--- config.mk ---
export PLATFORM = asap7
export DESIGN_NAME = mem_arbiter_flat
export DESIGN_NICKNAME = d
export VERILOG_FILES = /design/src/rtl/arm_pkg.sv /design/src/rtl/mem_arbiter_if.sv /design/src/rtl/mem_arbiter_wait_counter.sv /design/src/rtl/mem_arbiter.sv /design/src/flat_wrapper.sv
export SDC_FILE = /design/constraint.sdc
export NUM_CORES = 1
export LEC_CHECK = 0
export BUFFER_PORTS_ARGS = -buffer_cell BUFx4_ASAP7_75t_R
export CAP_MARGIN = 10
export CORE_UTILIZATION = 35
export CORNER = TC
export DETAILED_ROUTE_END_ITERATION = 6
export GPL_TIMING_DRIVEN = 0
export PLACE_DENSITY = 0.63
export SLEW_MARGIN = 20
export SYNTH_ARGS = -nofsm -noshare
export SYNTH_HDL_FRONTEND = slang
export SYNTH_HIERARCHICAL = 1
export SYNTH_MINIMUM_KEEP_SIZE = 0
export SYNTH_SLANG_ARGS = --single-unit
export TNS_END_PERCENT = 30
--- constraint.sdc ---
# times in ps, capacitances in fF
create_clock -name clk -period 644 [get_ports clk]
set_input_delay 96.6 -clock clk [delete_from_list [all_inputs] [get_ports clk]]
set_output_delay 96.6 -clock clk [all_outputs]
set_load 5 [all_outputs]
--- src/rtl/arm_pkg.sv ---
// Shared types and constants for the memory arbiter: FSM states, grant
// encoding and the default bus hold time.
package arm_pkg;

    localparam int DEFAULT_WAIT_CYCLES = 5;
    localparam int CNT_W               = 4;

    typedef enum logic [1:0] {
        ST_IDLE   = 2'd0,
        ST_ACCESS = 2'd1,
        ST_DONE   = 2'd2
    } state_e;

    typedef enum logic [1:0] {
        GNT_NONE = 2'd0,
        GNT_IF   = 2'd1,
        GNT_DM   = 2'd2
    } grant_e;

endpackage

--- src/rtl/mem_arbiter_if.sv ---
// Pipeline-side (IF/MEM) and memory-side signals of the arbiter, bundled.
// slave is the arbiter's view; master is the pipeline + memory model's view.
interface mem_arbiter_if #(
    parameter int MEM_ADDR_W = 16
) ();
    logic                  if_req;
    logic [31:0]           if_addr;
    logic [31:0]           if_rdata;
    logic                  if_ready;

    logic                  dm_rd_en;
    logic                  dm_wr_en;
    logic [31:0]           dm_addr;
    logic [31:0]           dm_wdata;
    logic [31:0]           dm_rdata;
    logic                  dm_ready;

    logic                  freeze;

    logic [MEM_ADDR_W-1:0] bus_addr;
    logic [31:0]           bus_wdata;
    logic                  bus_we;
    logic                  bus_en;
    logic [31:0]           bus_rdata;

    modport slave (
        input  if_req, if_addr, dm_rd_en, dm_wr_en, dm_addr, dm_wdata, bus_rdata,
        output if_rdata, if_ready, dm_rdata, dm_ready, freeze,
               bus_addr, bus_wdata, bus_we, bus_en
    );

    modport master (
        output if_req, if_addr, dm_rd_en, dm_wr_en, dm_addr, dm_wdata, bus_rdata,
        input  if_rdata, if_ready, dm_rdata, dm_ready, freeze,
               bus_addr, bus_wdata, bus_we, bus_en
    );
endinterface

--- src/rtl/mem_arbiter_wait_counter.sv ---
// Access-length counter: cleared by load, counts 0..WAIT_CYCLES-1 while
// enabled and holds at the terminal count.
module wait_counter
    import arm_pkg::*;
#(
    parameter int WAIT_CYCLES = DEFAULT_WAIT_CYCLES
) (
    input  logic clk,
    input  logic rst_n,
    input  logic load_i,
    input  logic en_i,
    output logic tc_o
);

    logic [CNT_W-1:0] cnt_q;
    logic [CNT_W-1:0] cnt_d;

    assign tc_o = (cnt_q == CNT_W'(WAIT_CYCLES - 1));

    always_comb begin
        cnt_d = cnt_q;
        if (load_i) begin
            cnt_d = '0;
        end else if (en_i && !tc_o) begin
            cnt_d = cnt_q + 1'b1;
        end
    end

    always_ff @(posedge clk or negedge rst_n) begin
        if (!rst_n) begin
            cnt_q <= '0;
        end else begin
            cnt_q <= cnt_d;
        end
    end

endmodule

--- src/rtl/mem_arbiter.sv ---
// Single-port memory arbiter between instruction fetch and data access.
// Data wins ties; every access holds the bus for WAIT_CYCLES then pulses ready.
module mem_arbiter
    import arm_pkg::*;
#(
    parameter int WAIT_CYCLES = DEFAULT_WAIT_CYCLES,
    parameter int MEM_ADDR_W  = 16
) (
    input  logic          clk,
    input  logic          rst_n,
    mem_arbiter_if.slave  arb
);

    state_e                state_q, state_d;
    grant_e                grant_q, grant_d;
    logic [MEM_ADDR_W-1:0] addr_q, addr_d;
    logic [31:0]           wdata_q, wdata_d;
    logic                  we_q, we_d;
    logic                  flush_q, flush_d;
    logic [31:0]           if_rdata_q, if_rdata_d;
    logic [31:0]           dm_rdata_q, dm_rdata_d;

    logic cnt_load;
    logic cnt_en;
    logic cnt_tc;
    logic dm_req;
    logic if_ready_s;
    logic dm_ready_s;

    assign dm_req = arb.dm_rd_en | arb.dm_wr_en;

    wait_counter #(
        .WAIT_CYCLES (WAIT_CYCLES)
    ) u_wait_counter (
        .clk    (clk),
        .rst_n  (rst_n),
        .load_i (cnt_load),
        .en_i   (cnt_en),
        .tc_o   (cnt_tc)
    );

    always_comb begin
        state_d    = state_q;
        grant_d    = grant_q;
        addr_d     = addr_q;
        wdata_d    = wdata_q;
        we_d       = we_q;
        flush_d    = flush_q;
        if_rdata_d = if_rdata_q;
        dm_rdata_d = dm_rdata_q;
        cnt_load   = 1'b0;
        cnt_en     = 1'b0;

        unique case (state_q)
            ST_IDLE: begin
                if (dm_req) begin
                    grant_d  = GNT_DM;
                    addr_d   = arb.dm_addr[MEM_ADDR_W+1:2];
                    wdata_d  = arb.dm_wdata;
                    we_d     = arb.dm_wr_en;
                    flush_d  = 1'b0;
                    cnt_load = 1'b1;
                    state_d  = ST_ACCESS;
                end else if (arb.if_req) begin
                    grant_d  = GNT_IF;
                    addr_d   = arb.if_addr[MEM_ADDR_W+1:2];
                    wdata_d  = '0;
                    we_d     = 1'b0;
                    flush_d  = 1'b0;
                    cnt_load = 1'b1;
                    state_d  = ST_ACCESS;
                end
            end
            ST_ACCESS: begin
                cnt_en = 1'b1;
                // A dropped fetch request is a branch flush; remember it so the
                // late result is discarded even if the request reappears.
                if (grant_q == GNT_IF && !arb.if_req) begin
                    flush_d = 1'b1;
                end
                if (cnt_tc) begin
                    state_d = ST_DONE;
                    if (grant_q == GNT_DM && !we_q) begin
                        dm_rdata_d = arb.bus_rdata;
                    end
                    if (grant_q == GNT_IF && arb.if_req && !flush_q) begin
                        if_rdata_d = arb.bus_rdata;
                    end
                end
            end
            ST_DONE: begin
                grant_d = GNT_NONE;
                state_d = ST_IDLE;
            end
            default: begin
                state_d = ST_IDLE;
            end
        endcase
    end

    always_ff @(posedge clk or negedge rst_n) begin
        if (!rst_n) begin
            state_q    <= ST_IDLE;
            grant_q    <= GNT_NONE;
            addr_q     <= '0;
            wdata_q    <= '0;
            we_q       <= 1'b0;
            flush_q    <= 1'b0;
            if_rdata_q <= '0;
            dm_rdata_q <= '0;
        end else begin
            state_q    <= state_d;
            grant_q    <= grant_d;
            addr_q     <= addr_d;
            wdata_q    <= wdata_d;
            we_q       <= we_d;
            flush_q    <= flush_d;
            if_rdata_q <= if_rdata_d;
            dm_rdata_q <= dm_rdata_d;
        end
    end

    assign if_ready_s = (state_q == ST_DONE) && (grant_q == GNT_IF) && !flush_q && arb.if_req;
    assign dm_ready_s = (state_q == ST_DONE) && (grant_q == GNT_DM);

    assign arb.if_ready  = if_ready_s;
    assign arb.dm_ready  = dm_ready_s;
    assign arb.if_rdata  = if_rdata_q;
    assign arb.dm_rdata  = dm_rdata_q;
    assign arb.bus_en    = (state_q == ST_ACCESS);
    assign arb.bus_we    = (state_q == ST_ACCESS) && we_q;
    assign arb.bus_addr  = addr_q;
    assign arb.bus_wdata = wdata_q;

    // Gated by reset so every output reads 0 while reset is held.
    assign arb.freeze = rst_n && ((dm_req && !dm_ready_s) || (arb.if_req && !if_ready_s));

    logic unused_addr_bits;
    assign unused_addr_bits = ^{arb.if_addr[31:MEM_ADDR_W+2], arb.if_addr[1:0],
                                arb.dm_addr[31:MEM_ADDR_W+2], arb.dm_addr[1:0]};

endmodule

--- src/flat_wrapper.sv ---
// flat-port wrapper written by rule: the top's interface ports become plain ports
module mem_arbiter_flat import arm_pkg::*;
#(
    parameter int WAIT_CYCLES = DEFAULT_WAIT_CYCLES,
    parameter int MEM_ADDR_W  = 16
)
  (clk, rst_n, arb_if_req, arb_if_addr, arb_dm_rd_en, arb_dm_wr_en, arb_dm_addr, arb_dm_wdata, arb_bus_rdata, arb_if_rdata, arb_if_ready, arb_dm_rdata, arb_dm_ready, arb_freeze, arb_bus_addr, arb_bus_wdata, arb_bus_we, arb_bus_en);
  mem_arbiter_if #(.MEM_ADDR_W(MEM_ADDR_W)) arb_i ();
  input  logic clk;
  input  logic rst_n;
  input wire logic [$bits(arb_i.if_req)-1:0] arb_if_req;
  input wire logic [$bits(arb_i.if_addr)-1:0] arb_if_addr;
  input wire logic [$bits(arb_i.dm_rd_en)-1:0] arb_dm_rd_en;
  input wire logic [$bits(arb_i.dm_wr_en)-1:0] arb_dm_wr_en;
  input wire logic [$bits(arb_i.dm_addr)-1:0] arb_dm_addr;
  input wire logic [$bits(arb_i.dm_wdata)-1:0] arb_dm_wdata;
  input wire logic [$bits(arb_i.bus_rdata)-1:0] arb_bus_rdata;
  output wire logic [$bits(arb_i.if_rdata)-1:0] arb_if_rdata;
  output wire logic [$bits(arb_i.if_ready)-1:0] arb_if_ready;
  output wire logic [$bits(arb_i.dm_rdata)-1:0] arb_dm_rdata;
  output wire logic [$bits(arb_i.dm_ready)-1:0] arb_dm_ready;
  output wire logic [$bits(arb_i.freeze)-1:0] arb_freeze;
  output wire logic [$bits(arb_i.bus_addr)-1:0] arb_bus_addr;
  output wire logic [$bits(arb_i.bus_wdata)-1:0] arb_bus_wdata;
  output wire logic [$bits(arb_i.bus_we)-1:0] arb_bus_we;
  output wire logic [$bits(arb_i.bus_en)-1:0] arb_bus_en;
  assign arb_i.if_req = arb_if_req;
  assign arb_i.if_addr = arb_if_addr;
  assign arb_i.dm_rd_en = arb_dm_rd_en;
  assign arb_i.dm_wr_en = arb_dm_wr_en;
  assign arb_i.dm_addr = arb_dm_addr;
  assign arb_i.dm_wdata = arb_dm_wdata;
  assign arb_i.bus_rdata = arb_bus_rdata;
  assign arb_if_rdata = arb_i.if_rdata;
  assign arb_if_ready = arb_i.if_ready;
  assign arb_dm_rdata = arb_i.dm_rdata;
  assign arb_dm_ready = arb_i.dm_ready;
  assign arb_freeze = arb_i.freeze;
  assign arb_bus_addr = arb_i.bus_addr;
  assign arb_bus_wdata = arb_i.bus_wdata;
  assign arb_bus_we = arb_i.bus_we;
  assign arb_bus_en = arb_i.bus_en;
  mem_arbiter #(.WAIT_CYCLES(WAIT_CYCLES), .MEM_ADDR_W(MEM_ADDR_W)) u_core (.clk(clk), .rst_n(rst_n), .arb(arb_i));
endmodule
# Word level (Yosys, flattened, before mapping)
# Index checks and enable logic that the tools add are counted.
[classes] eq_ne=8 bitwise_logic=1 n_reduce_logical=31 muxes=21 addsub=1
[op_table] operator="32-bit two-way mux" count=2
[op_table] operator="16-bit two-way mux" count=2
[op_table] operator="1-bit logical AND" count=13
[op_table] operator="3-bit AND reduction" count=3
[op_table] operator="1-bit two-way mux" count=8
[op_table] operator="2-bit two-way mux" count=4
[op_table] operator="4-bit two-way mux" count=2
[op_table] operator="2-bit one-hot mux with 2 select lines" count=2
[op_table] operator="2-bit nonzero test" count=4
[op_table] operator="1-bit logical NOT" count=6
[op_table] operator="2-bit AND reduction" count=3
[op_table] operator="4-bit by 1-bit adder with 4-bit output, second input constant" count=1
[op_table] operator="2-bit by 1-bit equality test with 1-bit output, second input constant" count=2
[op_table] operator="2-bit equality test, second input constant" count=2
[op_table] operator="4-bit by 3-bit equality test with 1-bit output, second input constant" count=1
[op_table] operator="2-bit by 1-bit inequality test with 1-bit output, second input constant" count=2
[op_table] operator="3-bit by 2-bit inequality test with 1-bit output, second input constant" count=1
[op_table] operator="2-bit logical NOT" count=1
[op_table] operator="1-bit one-hot mux with 2 select lines" count=1
[op_table] operator="1-bit logical OR" count=1
[op_table] operator="1-bit OR" count=1
[totals] word_cells=71 input_bits=133 ff_bits=122

# Logic depth before layout (Yosys ltp)
[depth] ltp_word=8 depth_mapped=9 depth_no_buf=7

# Cells and area by module
# The synthesis kept the hierarchy.
[by_module_without_submodules] module="mem_arbiter" cells_each=521 instances=1 area_each_um2=78.484 seq_area_each_um2=44.731
[by_module_without_submodules] module="wait_counter" cells_each=26 instances=1 area_each_um2=3.470 seq_area_each_um2=1.516

# Worst setup path before layout
# OpenSTA, ideal clock, no wires.
[synth_path] kind="in2out" startpoint="input port arb_dm_rd_en" endpoint="output port arb_freeze" arrival_time_ps=230.1 path_buffers=3 slack_ps=317.3 cell_stages=6 cell_sequence="BUFx3 > NOR2x2 > BUFx4f > BUFx4f > OR3x1 > OAI21x1"
[synth_between] elab_chain_cells=4
[synth_lines] item="from (decl)" line="flat_wrapper.sv:13" rtl="input wire logic [$bits(arb_i.dm_rd_en)-1:0] arb_dm_rd_en;"
[synth_lines] item="1-bit OR" line="mem_arbiter.sv:30" rtl="assign dm_req = arb.dm_rd_en | arb.dm_wr_en;"
[synth_lines] item="1-bit logical AND" line="mem_arbiter.sv:136" rtl="assign arb.freeze = rst_n && ((dm_req && !dm_ready_s) || (arb.if_req && !if_ready_s));"
[synth_lines] item="1-bit logical OR" line="mem_arbiter.sv:136"
[synth_lines] item="1-bit logical AND" line="mem_arbiter.sv:136"
[synth_lines] item="to (decl)" line="flat_wrapper.sv:22" rtl="output wire logic [$bits(arb_i.freeze)-1:0] arb_freeze;"
# No other way between the ends.

# Worst setup path after layout
[layout_path] startpoint="register u_core.grant_q[0]" endpoint="output port arb_freeze"
[layout_between] elab_chain_cells=8 word_cells_on_any_way=12 cone_classes="2 x eq/ne; 10 x reduce/logical"
[layout_lines] item="from (decl)" line="mem_arbiter.sv:15" rtl="grant_e grant_q, grant_d;"
[layout_lines] item="from (signal assigned)" line="mem_arbiter.sv:113" rtl="grant_q <= grant_d;"
[layout_lines] item="2-bit by 1-bit equality test with 1-bit output" line="mem_arbiter.sv:123" rtl="assign if_ready_s = (state_q == ST_DONE) && (grant_q == GNT_IF) && !flush_q && arb.if_req;"
[layout_lines] item="1-bit logical AND (3 in series)" line="mem_arbiter.sv:123"
[layout_lines] item="1-bit logical NOT" line="mem_arbiter.sv:136"
[layout_lines] item="1-bit logical AND" line="mem_arbiter.sv:136"
[layout_lines] item="1-bit logical OR (*)" line="mem_arbiter.sv:136"
[layout_lines] item="1-bit logical AND (*)" line="mem_arbiter.sv:136"
# Mark *: on every way between the ends. The rest lies on a longest branch, timed or not.

==> flow_summary.toml <==
[pwr]
power.leakage_nw = 94.9
p_int_mw = 0.779
power_mw = 1.28
pwr-share-clk_pct = 17.9
power_switching_mw = 0.498
seq_power_share_pct = 30.8
p_per_area_nw_per_um2 = 10800
ir_drop_mv = 3.08
power_frac_comb_pct = 51.3
swShare_pct = 39.0

[global_route]
overflow = 0
grt_first_pass_wirelength_mm = 3.03
grt_use_total_pct = 7.96
grt_pass1_vias = 5819
grt_max_degree = 125

[layout]
diodes = 0
most-common-layout-cells = "BUFx4, INVx1, DFFASRHQNx1, TIEHIx1, AO21x1"
final_util_pct = 51.3
mostFrequentLayoutCell = "BUFx4"
drive_gt1_share_pct = 42.1
nets = 1036
area_growth_pct = 44.1

[routing]
routed_wl_mm = 1.95
wl_per_cell_um = 1.90
drtAntennaViolNets = 0
drt_iter0_markers = 126
dr.pass1.iters = 4
dr_total_vias = 6166
drc = 0
viasPerCell = 6.00

[clock_tree]
cts-buffers-inserted = 17
cts_tree = "built"
cts.sinks = 122
post-cts-setup-buffers = 0
htreeDepth = 4
clk_pin_slew_ps = 14
cts_root_buffer = "BUFx4"
clk_path_buf_depth = 2
clkLatencyLatePin_ps = 83
cts_hold_buffers = 0
cts_resized = 0

[yosys]
synth_cells = 547
syn_area_um2 = 82.0
synth_area_per_cell_um2 = 0.150
yosys_warnings = 34
ys_seq_elements = 122
ys_types = 32
seq_area_frac_synth_pct = 56.4

[die]
top_level_ports = 250
coreArea_um2 = 230
die_w_um = 17.3
fp.dieH_um = 17.3
design.die.area_um2 = 299
start_util_pct = 35.6
core.rowCount = 56

[critical_path]
crit_path_end_kind = "output port"
crit_chain = "INVx1, AND4x2, AND3x1, OAI21x1, BUFx4"
slowest_delay_ps = 74
path_class = "flip-flop to output port"
slowest_stage = "DFFASRHQNx1"
critPathMaxFanout = 7
cp-start-kind = "flip-flop"
crit_arrival_ps = 307
cp_data_required_time_ps = 547

[timing]
fin_setup_tns_ps = 0
hold_viol_final = 0
fin_crit_ps = 403
setup_viol = 0
clock_skew_ps = 5.01
fmax_ghz = 2.48
tightest_slew_ps = 77.9
post-route-period-util_pct = 62.6
slew_headroom_pct = 75.6
drv_slew = 0
rsz0062_at_grt = "false"

[place]
hpwl_mm = 1.47
globalplace.congestion = 0.543
numPortBuffers = 215

[run_status]
outcome = "finished, final reports clean"

[worst_hold_path]
hold_path.class = "primary input to async pin"

[flow_run]
drv_cap = 0
[power by group through the flow]
stage | Sequential [mW] | Combinational [mW] | Clock, mW
after floorplan | 0.392 | 0.437 | 0
after global placement | 0.396 | 0.658 | 0
after detailed placement | 0.398 | 0.659 | 0
after CTS | 0.394 | 0.661 | 0.231
after global routing | 0.398 | 0.683 | 0.240
final | 0.393 | 0.656 | 0.228
[flip-flops by register name, indices dropped and copies added, names as in the netlist]
signal                       flops
u_core/state_q                   2
u_core/arb.bus_addr             16
u_core/arb.dm_rdata             32
u_core/u_wait_counter/cnt_q      4
u_core/we_q                      1
u_core/flush_q                   1
u_core/grant_q                   2
u_core/arb.if_rdata             32
u_core/arb.bus_wdata            32
[area by class of cell]
cell class,count,area (um^2)
plain buffers,32,3.50
repair buffers,217,22.8
multi-input cells,264,26.5
fillers,1271,112
inverters,127,5.58
flip-flops and latches,122,46.2
clock buffers,19,3.65
well taps,112,3.27
tie cells,122,5.34
clock inverters,13,1.15
[metrics by stage]
stage	setup WS (ps)	hold slack [ps]	std cells	instance area (um^2)
detailed placement	224	56.1	994	112
floorplan	317	53.9	667	87.2
CTS	224	36.6	1026	117
finish	241	14.0	1028	118
global route	229	8.71	1028	118
global placement	204	56.2	994	112
[routing by layer]
layer	global-route usage (%)	part of all wire (%)	vias up	wire (um)
M7	0	0	-	0
M6	0	0	0	0
M5	2.64	4.1	0	79
M4	5.16	13	100	259
M3	13.4	43	406	837
M2	18.5	40	3331	773
M1	-	-	2329	-
[final timing paths]
path | from | end | slack [ps] | cells past startpoint
max | u_core/grant_q[0] | arb_freeze | 241 | 5
min | rst_n | u_core/arb.bus_addr[12] | 14 | 1
max reg2reg | u_core/u_wait_counter/cnt_q[2] | u_core/arb.dm_rdata[15] | 333 | 8
min reg2reg | u_core/flush_q | u_core/flush_q | 57 | 1
max in group asynchronous | rst_n | u_core/arb.if_rdata[14] | 542 | 2
min in group clk | arb_dm_wdata[7] | u_core/arb.bus_wdata[7] | 37 | 2
[synthesized netlist by cell type]
master,number,area share (%)
OR3x1,19,2.0
OA21x2,18,2.2
AND2x4,1,0.18
AND4x1,2,0.25
AND4x2,1,0.14
OA31x2,1,0.27
NOR2x2,1,0.18
OR4x1,1,0.12
AND2x2,2,0.21
AO21x1,56,6.0
AND5x2,1,0.36
NOR3x1,1,0.20
BUFx2,8,0.71
OR2x2,18,1.9
NAND2x1,4,0.43
AND3x4,1,0.25
AO22x2,30,5.3
BUFx3,17,1.8
BUFx12f,4,1.3
OAI21x1,5,0.71
AO32x1,1,0.14
AND3x1,36,3.8
DFFASRHQNx1,122,56
BUFx6f,1,0.18
INVx1,125,6.7
AO21x2,29,3.6
AO22x1,2,0.32
TIEHIx1,2,0.11
OR5x1,1,0.14
INVx2,2,0.14
NOR2x1,33,3.5
BUFx4f,2,0.28
[critical path: cells and delay by family (launching register included)]
kind,cells,cell delay [ps]
AOI/OAI and AO/OA,1,11
buffers and inverters,2,52
DFF,1,74
and+or+nand+nor,2,85
[cells by family after synthesis]
group | share of synthesized area, %
buf+inv | 11.1
compound gates | 18.6
flops | 56.4
simple gates | 13.8
other cells | 0.107
Note: power is estimated with default switching activity, not from simulation.
